File: src/rtl/mult_pkg.sv
// rtl/mult_pkg.sv - shared encodings, defaults and helpers for the shift-and-add multiplier
package mult_pkg;

    localparam int DEF_N  = 8;
    localparam int DEF_CW = 4;

    // 2'b11 is never entered; it behaves like IDLE so a corrupted state recovers.
    typedef enum logic [1:0] {
        S_IDLE = 2'b00,
        S_CALC = 2'b01,
        S_DONE = 2'b10,
        S_RSVD = 2'b11
    } state_t;

    // One iteration per multiplier bit.
    function automatic int cnt_reload(input int n);
        return n;
    endfunction

endpackage

File: src/rtl/mult_prims.sv
// rtl/mult_prims.sv - sync-reset enabled register and 2x1 mux primitives
module sync_reg #(
    parameter int W = 1
) (
    input  logic         clk_i,
    input  logic         rst_i,
    input  logic         en_i,
    input  logic [W-1:0] d_i,
    output logic [W-1:0] q_o
);

    always_ff @(posedge clk_i) begin
        if (rst_i) begin
            q_o <= '0;
        end else if (en_i) begin
            q_o <= d_i;
        end
    end

endmodule

module mux2 #(
    parameter int W = 1
) (
    input  logic         sel_i,
    input  logic [W-1:0] in0_i,
    input  logic [W-1:0] in1_i,
    output logic [W-1:0] out_o
);

    assign out_o = sel_i ? in1_i : in0_i;

endmodule

File: src/rtl/shift_add_dp.sv
// rtl/shift_add_dp.sv - multiplicand register, {acc, q} shift register and (N+1)-bit adder
import mult_pkg::*;

module shift_add_dp #(
    parameter int N = DEF_N
) (
    input  logic           clk_i,
    input  logic           clear_i,
    input  logic           load_i,
    input  logic           step_i,
    input  logic [N-1:0]   a_i,
    input  logic [N-1:0]   b_i,
    output logic [2*N-1:0] product_o
);

    logic [N-1:0] mcand_q;
    logic [N-1:0] acc_q;
    logic [N-1:0] q_q;
    logic [N-1:0] acc_d;
    logic [N-1:0] q_d;
    logic [N-1:0] addend;
    logic [N:0]   sum;
    logic         shift_en;

    assign shift_en = load_i | step_i;

    sync_reg #(.W(N)) u_mcand (
        .clk_i (clk_i),
        .rst_i (clear_i),
        .en_i  (load_i),
        .d_i   (a_i),
        .q_o   (mcand_q)
    );

    mux2 #(.W(N)) u_addend (
        .sel_i (q_q[0]),
        .in0_i ({N{1'b0}}),
        .in1_i (mcand_q),
        .out_o (addend)
    );

    // The carry lives in sum[N]; shifting it into acc[N-1] means no separate carry flop is needed.
    assign sum = {1'b0, acc_q} + {1'b0, addend};

    mux2 #(.W(N)) u_acc_sel (
        .sel_i (load_i),
        .in0_i (sum[N:1]),
        .in1_i ({N{1'b0}}),
        .out_o (acc_d)
    );

    mux2 #(.W(N)) u_q_sel (
        .sel_i (load_i),
        .in0_i ({sum[0], q_q[N-1:1]}),
        .in1_i (b_i),
        .out_o (q_d)
    );

    sync_reg #(.W(N)) u_acc (
        .clk_i (clk_i),
        .rst_i (clear_i),
        .en_i  (shift_en),
        .d_i   (acc_d),
        .q_o   (acc_q)
    );

    sync_reg #(.W(N)) u_q (
        .clk_i (clk_i),
        .rst_i (clear_i),
        .en_i  (shift_en),
        .d_i   (q_d),
        .q_o   (q_q)
    );

    assign product_o = {acc_q, q_q};

endmodule

File: src/rtl/shift_add_mult.sv
// rtl/shift_add_mult.sv - start/done sequential unsigned multiplier: FSM, counter and datapath
import mult_pkg::*;

module shift_add_mult #(
    parameter int N  = DEF_N,
    parameter int CW = DEF_CW
) (
    input  logic           clk,
    input  logic           rst,
    input  logic           start,
    input  logic [N-1:0]   a,
    input  logic [N-1:0]   b,
    output logic           busy,
    output logic           done,
    output logic [2*N-1:0] product
);

    state_t        state_q;
    logic [CW-1:0] cnt_q;
    logic [CW-1:0] cnt_d;
    logic          busy_q;
    logic          done_q;
    logic          idle;
    logic          dp_load;
    logic          dp_step;

    assign cnt_d   = cnt_q - CW'(1);
    assign idle    = (state_q != S_CALC) && (state_q != S_DONE);
    assign dp_load = idle && start;
    assign dp_step = (state_q == S_CALC);

    always_ff @(posedge clk) begin
        if (rst) begin
            state_q <= S_IDLE;
            cnt_q   <= '0;
            busy_q  <= 1'b0;
            done_q  <= 1'b0;
        end else begin
            case (state_q)
                S_CALC: begin
                    cnt_q <= cnt_d;
                    if (cnt_q == CW'(1)) begin
                        state_q <= S_DONE;
                        done_q  <= 1'b1;
                    end
                end
                S_DONE: begin
                    state_q <= S_IDLE;
                    busy_q  <= 1'b0;
                    done_q  <= 1'b0;
                end
                default: begin
                    if (start) begin
                        state_q <= S_CALC;
                        cnt_q   <= CW'(cnt_reload(N));
                        busy_q  <= 1'b1;
                        done_q  <= 1'b0;
                    end
                end
            endcase
        end
    end

    // rst doubles as the datapath clear so an aborted product reads zero next cycle.
    shift_add_dp #(.N(N)) u_dp (
        .clk_i     (clk),
        .clear_i   (rst),
        .load_i    (dp_load),
        .step_i    (dp_step),
        .a_i       (a),
        .b_i       (b),
        .product_o (product)
    );

    assign busy = busy_q;
    assign done = done_q;

endmodule

File: config.mk
export PLATFORM = ihp-sg13g2
export DESIGN_NAME = shift_add_mult
export DESIGN_NICKNAME = d
export VERILOG_FILES = /design/src/rtl/mult_pkg.sv /design/src/rtl/mult_prims.sv /design/src/rtl/shift_add_dp.sv /design/src/rtl/shift_add_mult.sv
export SDC_FILE = /design/constraint.sdc
export NUM_CORES = 1
export LEC_CHECK = 0
export BUFFER_PORTS_ARGS = -buffer_cell sg13g2_buf_2
export CAP_MARGIN = 20
export CORE_ASPECT_RATIO = 0.7
export CORE_MARGIN = 25
export CORE_UTILIZATION = 40
export DETAILED_ROUTE_END_ITERATION = 10
export GPL_ROUTABILITY_DRIVEN = 0
export GPL_TIMING_DRIVEN = 0
export PLACE_DENSITY_LB_ADDON = 0.3
export SYNTH_ARGS = -nofsm -noshare
export SYNTH_HDL_FRONTEND = slang
export SYNTH_SLANG_ARGS = --single-unit
export TNS_END_PERCENT = 5
File: constraint.sdc
create_clock -name clk -period 2.2 [get_ports clk]
set_clock_uncertainty 0.15 [all_clocks]
set_input_delay 0.44 -clock clk [delete_from_list [all_inputs] [get_ports clk]]
set_output_delay 0.44 -clock clk [all_outputs]
set_load 0.005 [all_outputs]
* Yosys cells after proc, flatten, opt, wreduce, memory -nomap -nowiden
Index checks and enable logic that the tools add are counted.
Word-level totals: flip-flop bits (word level) 32, bits of input ports 19, output and inout bits 18, word-level logic and storage cells 39
Cells by class: $add $sub $neg 2, equal/unequal tests 6, mux-type cells 13, bitwise gates (word level) 3, reductions and logical operators 8
Operators by type and width (count):
- 8-bit two-way mux | 3
- 8-bit by 8-bit adder with 9-bit output | 1
- 4-bit one-hot mux with 2 select lines | 1
- 2-bit AND reduction | 3
- 4-bit by 1-bit equality test with 1-bit output, second input constant | 1
- 2-bit two-way mux | 2
- 4-bit two-way mux | 1
- 2-bit inequality test, second input constant | 2
- 1-bit one-hot mux with 2 select lines | 2
- 2-bit one-hot mux with 2 select lines | 1
- 2-bit nonzero test | 2
- 4-bit by 1-bit subtractor with 4-bit output, second input constant | 1
- 1-bit two-way mux | 3
- 3-bit nonzero test | 1
- 2-bit by 1-bit equality test with 1-bit output, second input constant | 1
- 2-bit equality test, second input constant | 1
- 1-bit logical AND | 2
- 2-bit by 1-bit inequality test with 1-bit output, second input constant | 1
- 1-bit NOT | 2
- 1-bit bitwise OR | 1

* Longest topological paths before layout
Gate-level depths: netlist (run 1).
depth after elaboration 4, gate-level depth with buffers 9, gate-level depth less buffers 6

* Cells and area by module
From an unflattened synthesis (run 1), not the netlist that was laid out.
Second synthesis, totals: cell total of the unflattened synthesis 239, area, all modules 3830.1 sq um
By module, submodules not included:
- sync_reg | times used 3, cells an instance 34, area an instance 626.0 sq um, seq. area each 391.9 sq um
- shift_add_dp | times used 1, cells an instance 67, area an instance 693.0 sq um, seq. area each 0.0 sq um
- shift_add_mult | times used 1, cells an instance 43, area an instance 687.7 sq um, seq. area each 342.9 sq um
- mux2 | times used 3, cells an instance 9, area an instance 190.5 sq um, seq. area each 0.0 sq um

* Worst setup path before layout (run 1)
Ideal clock, no wire load.
path kind input port to flip-flop, start in start, end reg cnt_q[3], setup time 126 ps, data arrival time 1026 ps, data required time 1924 ps, slack 898 ps, stages on the path 6, buffers on the path 1, cell sequence a21oi_1 > or2_1 > buf_1 > nor4_1 > xnor2_1 > a21oi_1
On the way: longest elaborated chain between the ends 2
Ends and longest elaborated chain:
- start: declaration | line shift_add_mult.sv:10 | input logic start,
- 2-bit nonzero test (no line)
- 2-bit AND reduction (no line)
- end signal: assignment | line shift_add_mult.sv:41 | cnt_q <= cnt_d;
- end signal: assignment | line shift_add_mult.sv:55 | cnt_q <= CW'(cnt_reload(N));
- end: declaration | line shift_add_mult.sv:19 | logic [CW-1:0] cnt_q;
Every way passes these cells. A chain may end at the register's enable or synchronous reset.

* Final worst setup path (run 1)
start reg state_q[1], end reg u_dp.u_q.q_o[7]
On the way: longest elaborated chain between the ends 4, elaborated cells on any way between the ends 7, classes of those cells 3 x eq/ne; 1 x mux; 1 x bitwise; 2 x reduce/logical
Ends and longest elaborated chain:
- start: declaration | line shift_add_mult.sv:18 | state_t state_q;
- start signal: assignment | line shift_add_mult.sv:34 | state_q <= S_IDLE;
- start signal: assignment | line shift_add_mult.sv:43 | state_q <= S_DONE;
- start signal: assignment | line shift_add_mult.sv:48 | state_q <= S_IDLE;
- 2-bit by 1-bit inequality test with 1-bit output or 2-bit inequality test (tied branches) | line shift_add_mult.sv:28 | assign idle = (state_q != S_CALC) && (state_q != S_DONE);
- 1-bit logical AND | line shift_add_mult.sv:28
- 1-bit logical AND | line shift_add_mult.sv:29 | assign dp_load = idle && start;
- 8-bit two-way mux or 1-bit bitwise OR (tied branches) | line mult_prims.sv:31, shift_add_dp.sv:25
- end signal: assignment | line mult_prims.sv:16 | q_o <= d_i;
- end: declaration | line mult_prims.sv:9 | output logic [W-1:0] q_o
Parallel ways exist; a longest one is shown, timed or not.

==> impl_metrics.ini, run 1 <==
[run_status]
outcome = completed

[drt]
drtIter0Drc = 107
metal4_length_um = 105
drt-metal2-wl_um = 3540
wire_per_inst_um = 21.7
wl_metal3_um = 3230
first_pass_iters = 4
wl_um = 6890
viasPerCell = 5.45
ant_nets = 0
vias = 1727
drc = 0

[floorplanning]
num_io_pins = 37
die_x_um = 159
fp-row-count = 19
fp.dieH_um = 127
dieArea_um2 = 20200
initial_core_util_pct = 42.9
core_area_um2 = 7830
taps = 0

[synthesis]
synthTopCellsByArea = dfrbpq_1 (45%), nand2_1 (10%), a21oi_1 (9.2%), nor2_1 (5.0%), xnor2_1 (4.8%)
ys_ff_latch = 31
synth_flop_cell = dfrbpq_1
syn_inst = 232
synth-warning-count = 1
synth-seq-area-share_pct = 45.2
mappedNetlistArea_um2 = 3360
synth_top_area_share_pct = 45.2
synth_area_leader_cell = dfrbpq_1
avgSynthCellArea_um2 = 14.5
synth.distinct_cells = 32

[cells_and_area]
finalNetCount = 337
antenna_cells = 0
final_common_cell = nand2_1
drive_gt1_share_pct = 17.4
syn_to_final_growth_pct = 22.2
fin_util_pct = 52.4
final_cells = 317
final_cell_mix = nand2_1 (48), buf_2 (41), a21oi_1 (34)
fin_area_um2 = 4100

[clock_network]
cts_tree = built
htreeDepth = 3
cts_setup_buffers = 0
path_clk_slew_ns = 0.04
cts_buffers = 9
cts-root-buf = buf_4
hold_buffers = 0
post_cts_resized = 0
cts_buffer_depth = 2
cts.sink_count = 31
clock_latency_ns = 0.22

[power]
pwr-share-clk_pct = 23.0
internal-power_mw = 1.00
powerDensity_nw_per_um2 = 297
total_power_mw = 1.22
seqPwrFrac_pct = 66.9
swShare_pct = 17.8
p_leak_nw = 242
ir_drop_uv = 4200
p_sw_mw = 0.217
combPwrFrac_pct = 10.1

[sta]
worstMarginPinSlew_ns = 0.353
max_slew_margin_pct = 85.9
period_needed_ns = 1.64
fin_setup_tns_ns = 0
whs_ns = 0.130
hold_violations = 0
setup_violations = 0
fin_crit_sh_pct = 74.5
rsz0062_at_grt = false
setup_ws_ns = 0.561
drv_fanout = 0
drv_slew = 0
fmax_mhz = 610

[worst_hold_path]
worstHoldPathType = reg2reg
hold_depth = 2

[setup_path]
path_cells = nand2b_1, buf_2, buf_1, and3_1, buf_2, buf_2, buf_1, a22oi_1, a21oi_1
r2r_slack_ns = 0.56
path_class = reg2reg
cp-end-kind = flop
crit_buf_inv = 5
start_kind = flop
cp.depth = 9
critPathSlowestCell = dfrbpq_1
ff2ff_path_depth = 9
crit_fanout = 8
arrival_ns = 1.58
critical-path-top-delay-family = buffers and inverters
slowest_delay_ns = 0.22
critical_path.most_common_cell = buf_2
worstPathRequired_ns = 2.14

[placed_design]
hpwlAfterDp_um = 5560
place_area_um2 = 3970
pre_cts_ws_ns = 0.563
place_inst = 307
portBuffers = 36

[global_route]
track_usage_pct = 4.78
grt_start_max_net_pins = 9
antenna_found_initial = 0
grt_pass1_wl_um = 10600
grt_overflow_total = 0
grt_pass1_vias = 1722

[job]
cap_violations = 0
flip-flops by register name, indices dropped and copies added (netlist names):
register,count
u_dp.u_mcand.q_o,8
busy,1
u_dp.u_acc.q_o,8
u_dp.u_q.q_o,8
state_q,2
cnt_q,4
metal layers:
metal,part of all wire (%),GRT usage (%),vias to the layer above
Metal2,51,11.2,734
Metal5,0.15,0,-
Metal1,-,-,953
Metal4,1.5,0,2
Metal3,47,8.26,38
worst min-delay path, delay by kind of cell, from the launching register on:
family	cells	cell delay, ns
DFF	1	0.18
and+or+nand+nor	1	0.03
AOI/OAI and AO/OA	1	0.04
logic make-up after synthesis:
logic type,share of synthesized area [%]
mux,0.541
flops,45.2
xor+xnor,6.05
simple gates,26.1
compound gates,17.2
other cells,0.216
buf+inv,4.70
cell type report:
class	instances	area (um2)
clock inverters	1	5.44
repair buffers	45	392
clock buffers	9	131
fillers	487	3720
multi-input cells	180	1670
tie cells	31	225
inverters	6	32.7
flip-flops and latches	31	1520
plain buffers	14	125
final timing paths:
kind | startpoint | endpoint
min reg2reg | busy | busy
max | state_q[1] | u_dp.u_q.q_o[7]
max reg2reg | state_q[1] | u_dp.u_q.q_o[7]
min | busy | busy
synthesized netlist by cell type (2+ instances only):
| master | number |
|---|---|
| a21o_1 | 2 |
| a21oi_1 | 34 |
| a221oi_1 | 2 |
| a22oi_1 | 10 |
| and2_1 | 2 |
| and3_1 | 2 |
| buf_1 | 7 |
| buf_2 | 5 |
| buf_4 | 2 |
| dfrbpq_1 | 31 |
| inv_1 | 6 |
| nand2_1 | 48 |
| nand2b_1 | 8 |
| nand3_1 | 3 |
| nor2_1 | 23 |
| nor3_1 | 4 |
| nor4_1 | 4 |
| o21ai_1 | 10 |
| or2_1 | 4 |
| xnor2_1 | 11 |
| xor2_1 | 3 |
power groups by stage:
stage | sequential (mW) | clock (mW) | combinational, mW
global route | 0.817 | 0.311 | 0.141
global placement | 0.822 | 0 | 0.116
detailed placement | 0.823 | 0 | 0.123
finish | 0.815 | 0.280 | 0.123
CTS | 0.815 | 0.288 | 0.124
floorplan | 0.819 | 0 | 0.0769
Power figures use the tool's default switching activity.
==> inputs of run 2 (changes only) <==
Settings changed: ABC_AREA set to 1.
Clock period 2.2 ns to 1.5 ns, I/O delays scaled along.
==> run 2 against run 1 <==
Net effect: the run now ends with negative setup slack unresolved; synthesized cell count decreased by 9.5%; sequential power grew 48%; sequential share of layout area is 0.34 points higher.
==> impl_metrics.ini, run 2 <==
[global_route]
antenna_found_initial = 0
grt_overflow_total = 0
grt_start_max_net_pins = 9
grt_pass1_vias = 1762
track_usage_pct = 5.16
grt_pass1_wl_um = 11000

[synthesis]
synthTopCellsByArea = dfrbpq_1 (49%), a21oi_1 (13%), nand2_1 (5.6%), nand3_1 (5.3%), o21ai_1 (5.0%)
synth-seq-area-share_pct = 49.2
mappedNetlistArea_um2 = 3080
synth-warning-count = 1
synth_most_common_cell = a21oi_1
syn_inst = 210
synth.distinct_cells = 24
synth_area_leader_cell = dfrbpq_1
synth_common_cells = a21oi_1 (44), dfrbpq_1 (31), nand2_1 (24)
synth_flop_cell = dfrbpq_1
synth_top_area_share_pct = 49.2
ys_ff_latch = 31
avgSynthCellArea_um2 = 14.7

[floorplanning]
fp.dieH_um = 123
fp-row-count = 19
initial_core_util_pct = 41.2
die_x_um = 155
core_area_um2 = 7480
taps = 0
dieArea_um2 = 19100
num_io_pins = 37

[sta]
whs_ns = 0.0772
worstMarginPinSlew_ns = 0.196
setup_violations = 3
fmax_mhz = 646
period_needed_ns = 1.55
fin_setup_tns_ns = -0.0993
hold_violations = 0
max_slew_margin_pct = 92.2
drv_slew = 0
fin_crit_sh_pct = 103
drv_fanout = 0
rsz0062_at_grt = true
setup_ws_ns = -0.0472

[clock_network]
clock_latency_ns = 0.23
hold_buffers = 0
path_clk_slew_ns = 0.04
cts.sink_count = 31
htreeDepth = 3
cts_buffer_depth = 2
cts_buffers = 9
cts_tree = built
cts-root-buf = buf_4

[placed_design]
hpwlAfterDp_um = 5080
place_area_um2 = 3700
portBuffers = 35

[setup_path]
crit_fanout = 7
rr_endpoint = u_dp.u_acc.q_o[7]
start_kind = flop
r2r_start = u_dp.u_q.q_o[0]
worstPathRequired_ns = 1.45
endpoint = u_dp.u_acc.q_o[7]
path_class = reg2reg
arrival_ns = 1.50
r2r_slack_ns = -0.05
ff2ff_path_depth = 17
cp-end-kind = flop
crit_start = u_dp.u_q.q_o[0]

[drt]
viasPerCell = 5.26
wire_per_inst_um = 21.9
drc = 0
ant_nets = 0
first_pass_iters = 4
vias = 1657
wl_um = 6890
drtIter0Drc = 103

[cells_and_area]
finalNetCount = 335
syn_to_final_growth_pct = 31.9
drive_gt1_share_pct = 25.4
nFillCells = 454
top_regs = u_dp.u_acc.q_o: 8 flops, u_dp.u_mcand.q_o: 8 flops, u_dp.u_q.q_o: 8 flops
antenna_cells = 0
final_common_cell = buf_2
final_cell_mix = buf_2 (44), a21oi_1 (43), tiehi (31)
fin_area_um2 = 4070

[power]
powerDensity_nw_per_um2 = 454
total_power_mw = 1.85
ir_drop_uv = 4510
p_leak_nw = 230

[worst_hold_path]
worstHoldPathType = in2reg

[run_status]
outcome = complete, but fails checks
violations = negative setup slack

[job]
cap_violations = 0
-- run 2: cell types whose count changed after synthesis, sizes merged, moves of 9 or more --
cell | previous run | this run
a22oi | 10 | 1
xnor2 | 11 | 1
inv | 6 | 18
nand2 | 48 | 36
a21oi | 35 | 45
nor2 | 23 | 6
nand3 | 3 | 18
-- run 2: cell type report --
cell class / count / area [um2] / area share, %
sequential: 31 / 1520 / 37.4
inverter: 18 / 102 / 2.50
timing repair buffer: 65 / 611 / 15.0
multi-input combinational: 150 / 1380 / 33.8
buffer: 10 / 99.8 / 2.45
clock inverter: 1 / 5.44 / 0.134
clock buffer: 9 / 131 / 3.21
tie: 31 / 225 / 5.53
-- run 2: worst max-delay path, stage by stage, from the launching register on --
cell	delay (ns)
dfrbpq_2	0.20
buf_8	0.08
nand3_1	0.12
o21ai_1	0.15
nand2_1	0.09
nand2_2	0.05
nand2_2	0.05
nand2_2	0.05
nand2_2	0.05
nand2_2	0.05
nand2_2	0.05
nand2_2	0.04
nand2_2	0.06
nand2_2	0.04
nand2_2	0.06
nand2_2	0.04
nand2_2	0.05
a21oi_2	0.05
-- run 2: worst min-delay path by stage --
| stage | from | endpoint | slack, ns | cells past startpoint |
|---|---|---|---|---|
| global placement | busy | busy | 0.15 | 2 |
| global route | rst | u_dp.u_acc.q_o[5] | 0.06 | 2 |
| detailed placement | state_q[1] | state_q[1] | 0.16 | 2 |
| finish | rst | u_dp.u_acc.q_o[5] | 0.08 | 2 |
| floorplan | state_q[0] | state_q[0] | 0.14 | 2 |
| CTS | rst | u_dp.u_acc.q_o[5] | 0.07 | 2 |
-- run 2: stage by stage --
| step | instances | util, % | setup slack, ns |
|---|---|---|---|
| 2_1_floorplan | 240 | - | 0.00333 |
| 3_3_place_gp | 275 | 48.4 | -0.128 |
| 3_5_place_dp | 286 | 49.5 | -0.169 |
| 4_1_cts | 316 | 53.4 | -0.0323 |
| 5_1_grt | 315 | 54.4 | -0.150 |
| 6_report | 315 | 54.4 | -0.0472 |
-- run 2: kinds of logic after synthesis --
| group | share of synthesized area [%] |
|---|---|
| xor gates and xnor gates | 0.471 |
| AOI/OAI and AO/OA | 19.2 |
| other | 0.235 |
| DFF | 49.2 |
| buffers and inverters | 6.47 |
| and+or+nand+nor | 24.4 |
-- run 2: report_power, final --
group | total, mW | internal, mW | switching [mW]
clock | 0.419 | 0.221 | 0.198
sequential | 1.21 | 1.18 | 0.0267
combinational | 0.216 | 0.0945 | 0.121
-- run 2: repair_timing --
item	in CTS	in global routing
setup buffers	20	4
endpoints found under the setup margin	26	26
gates resized for setup	9	16
pin swaps	2	4
-- run 2: routing by layer --
metal / routed length [um] / GRT usage [%]
Metal2: 3790 / 12.9
Metal3: 2980 / 8.28
Metal4: 121 / 0
Metal5: 0 / 0
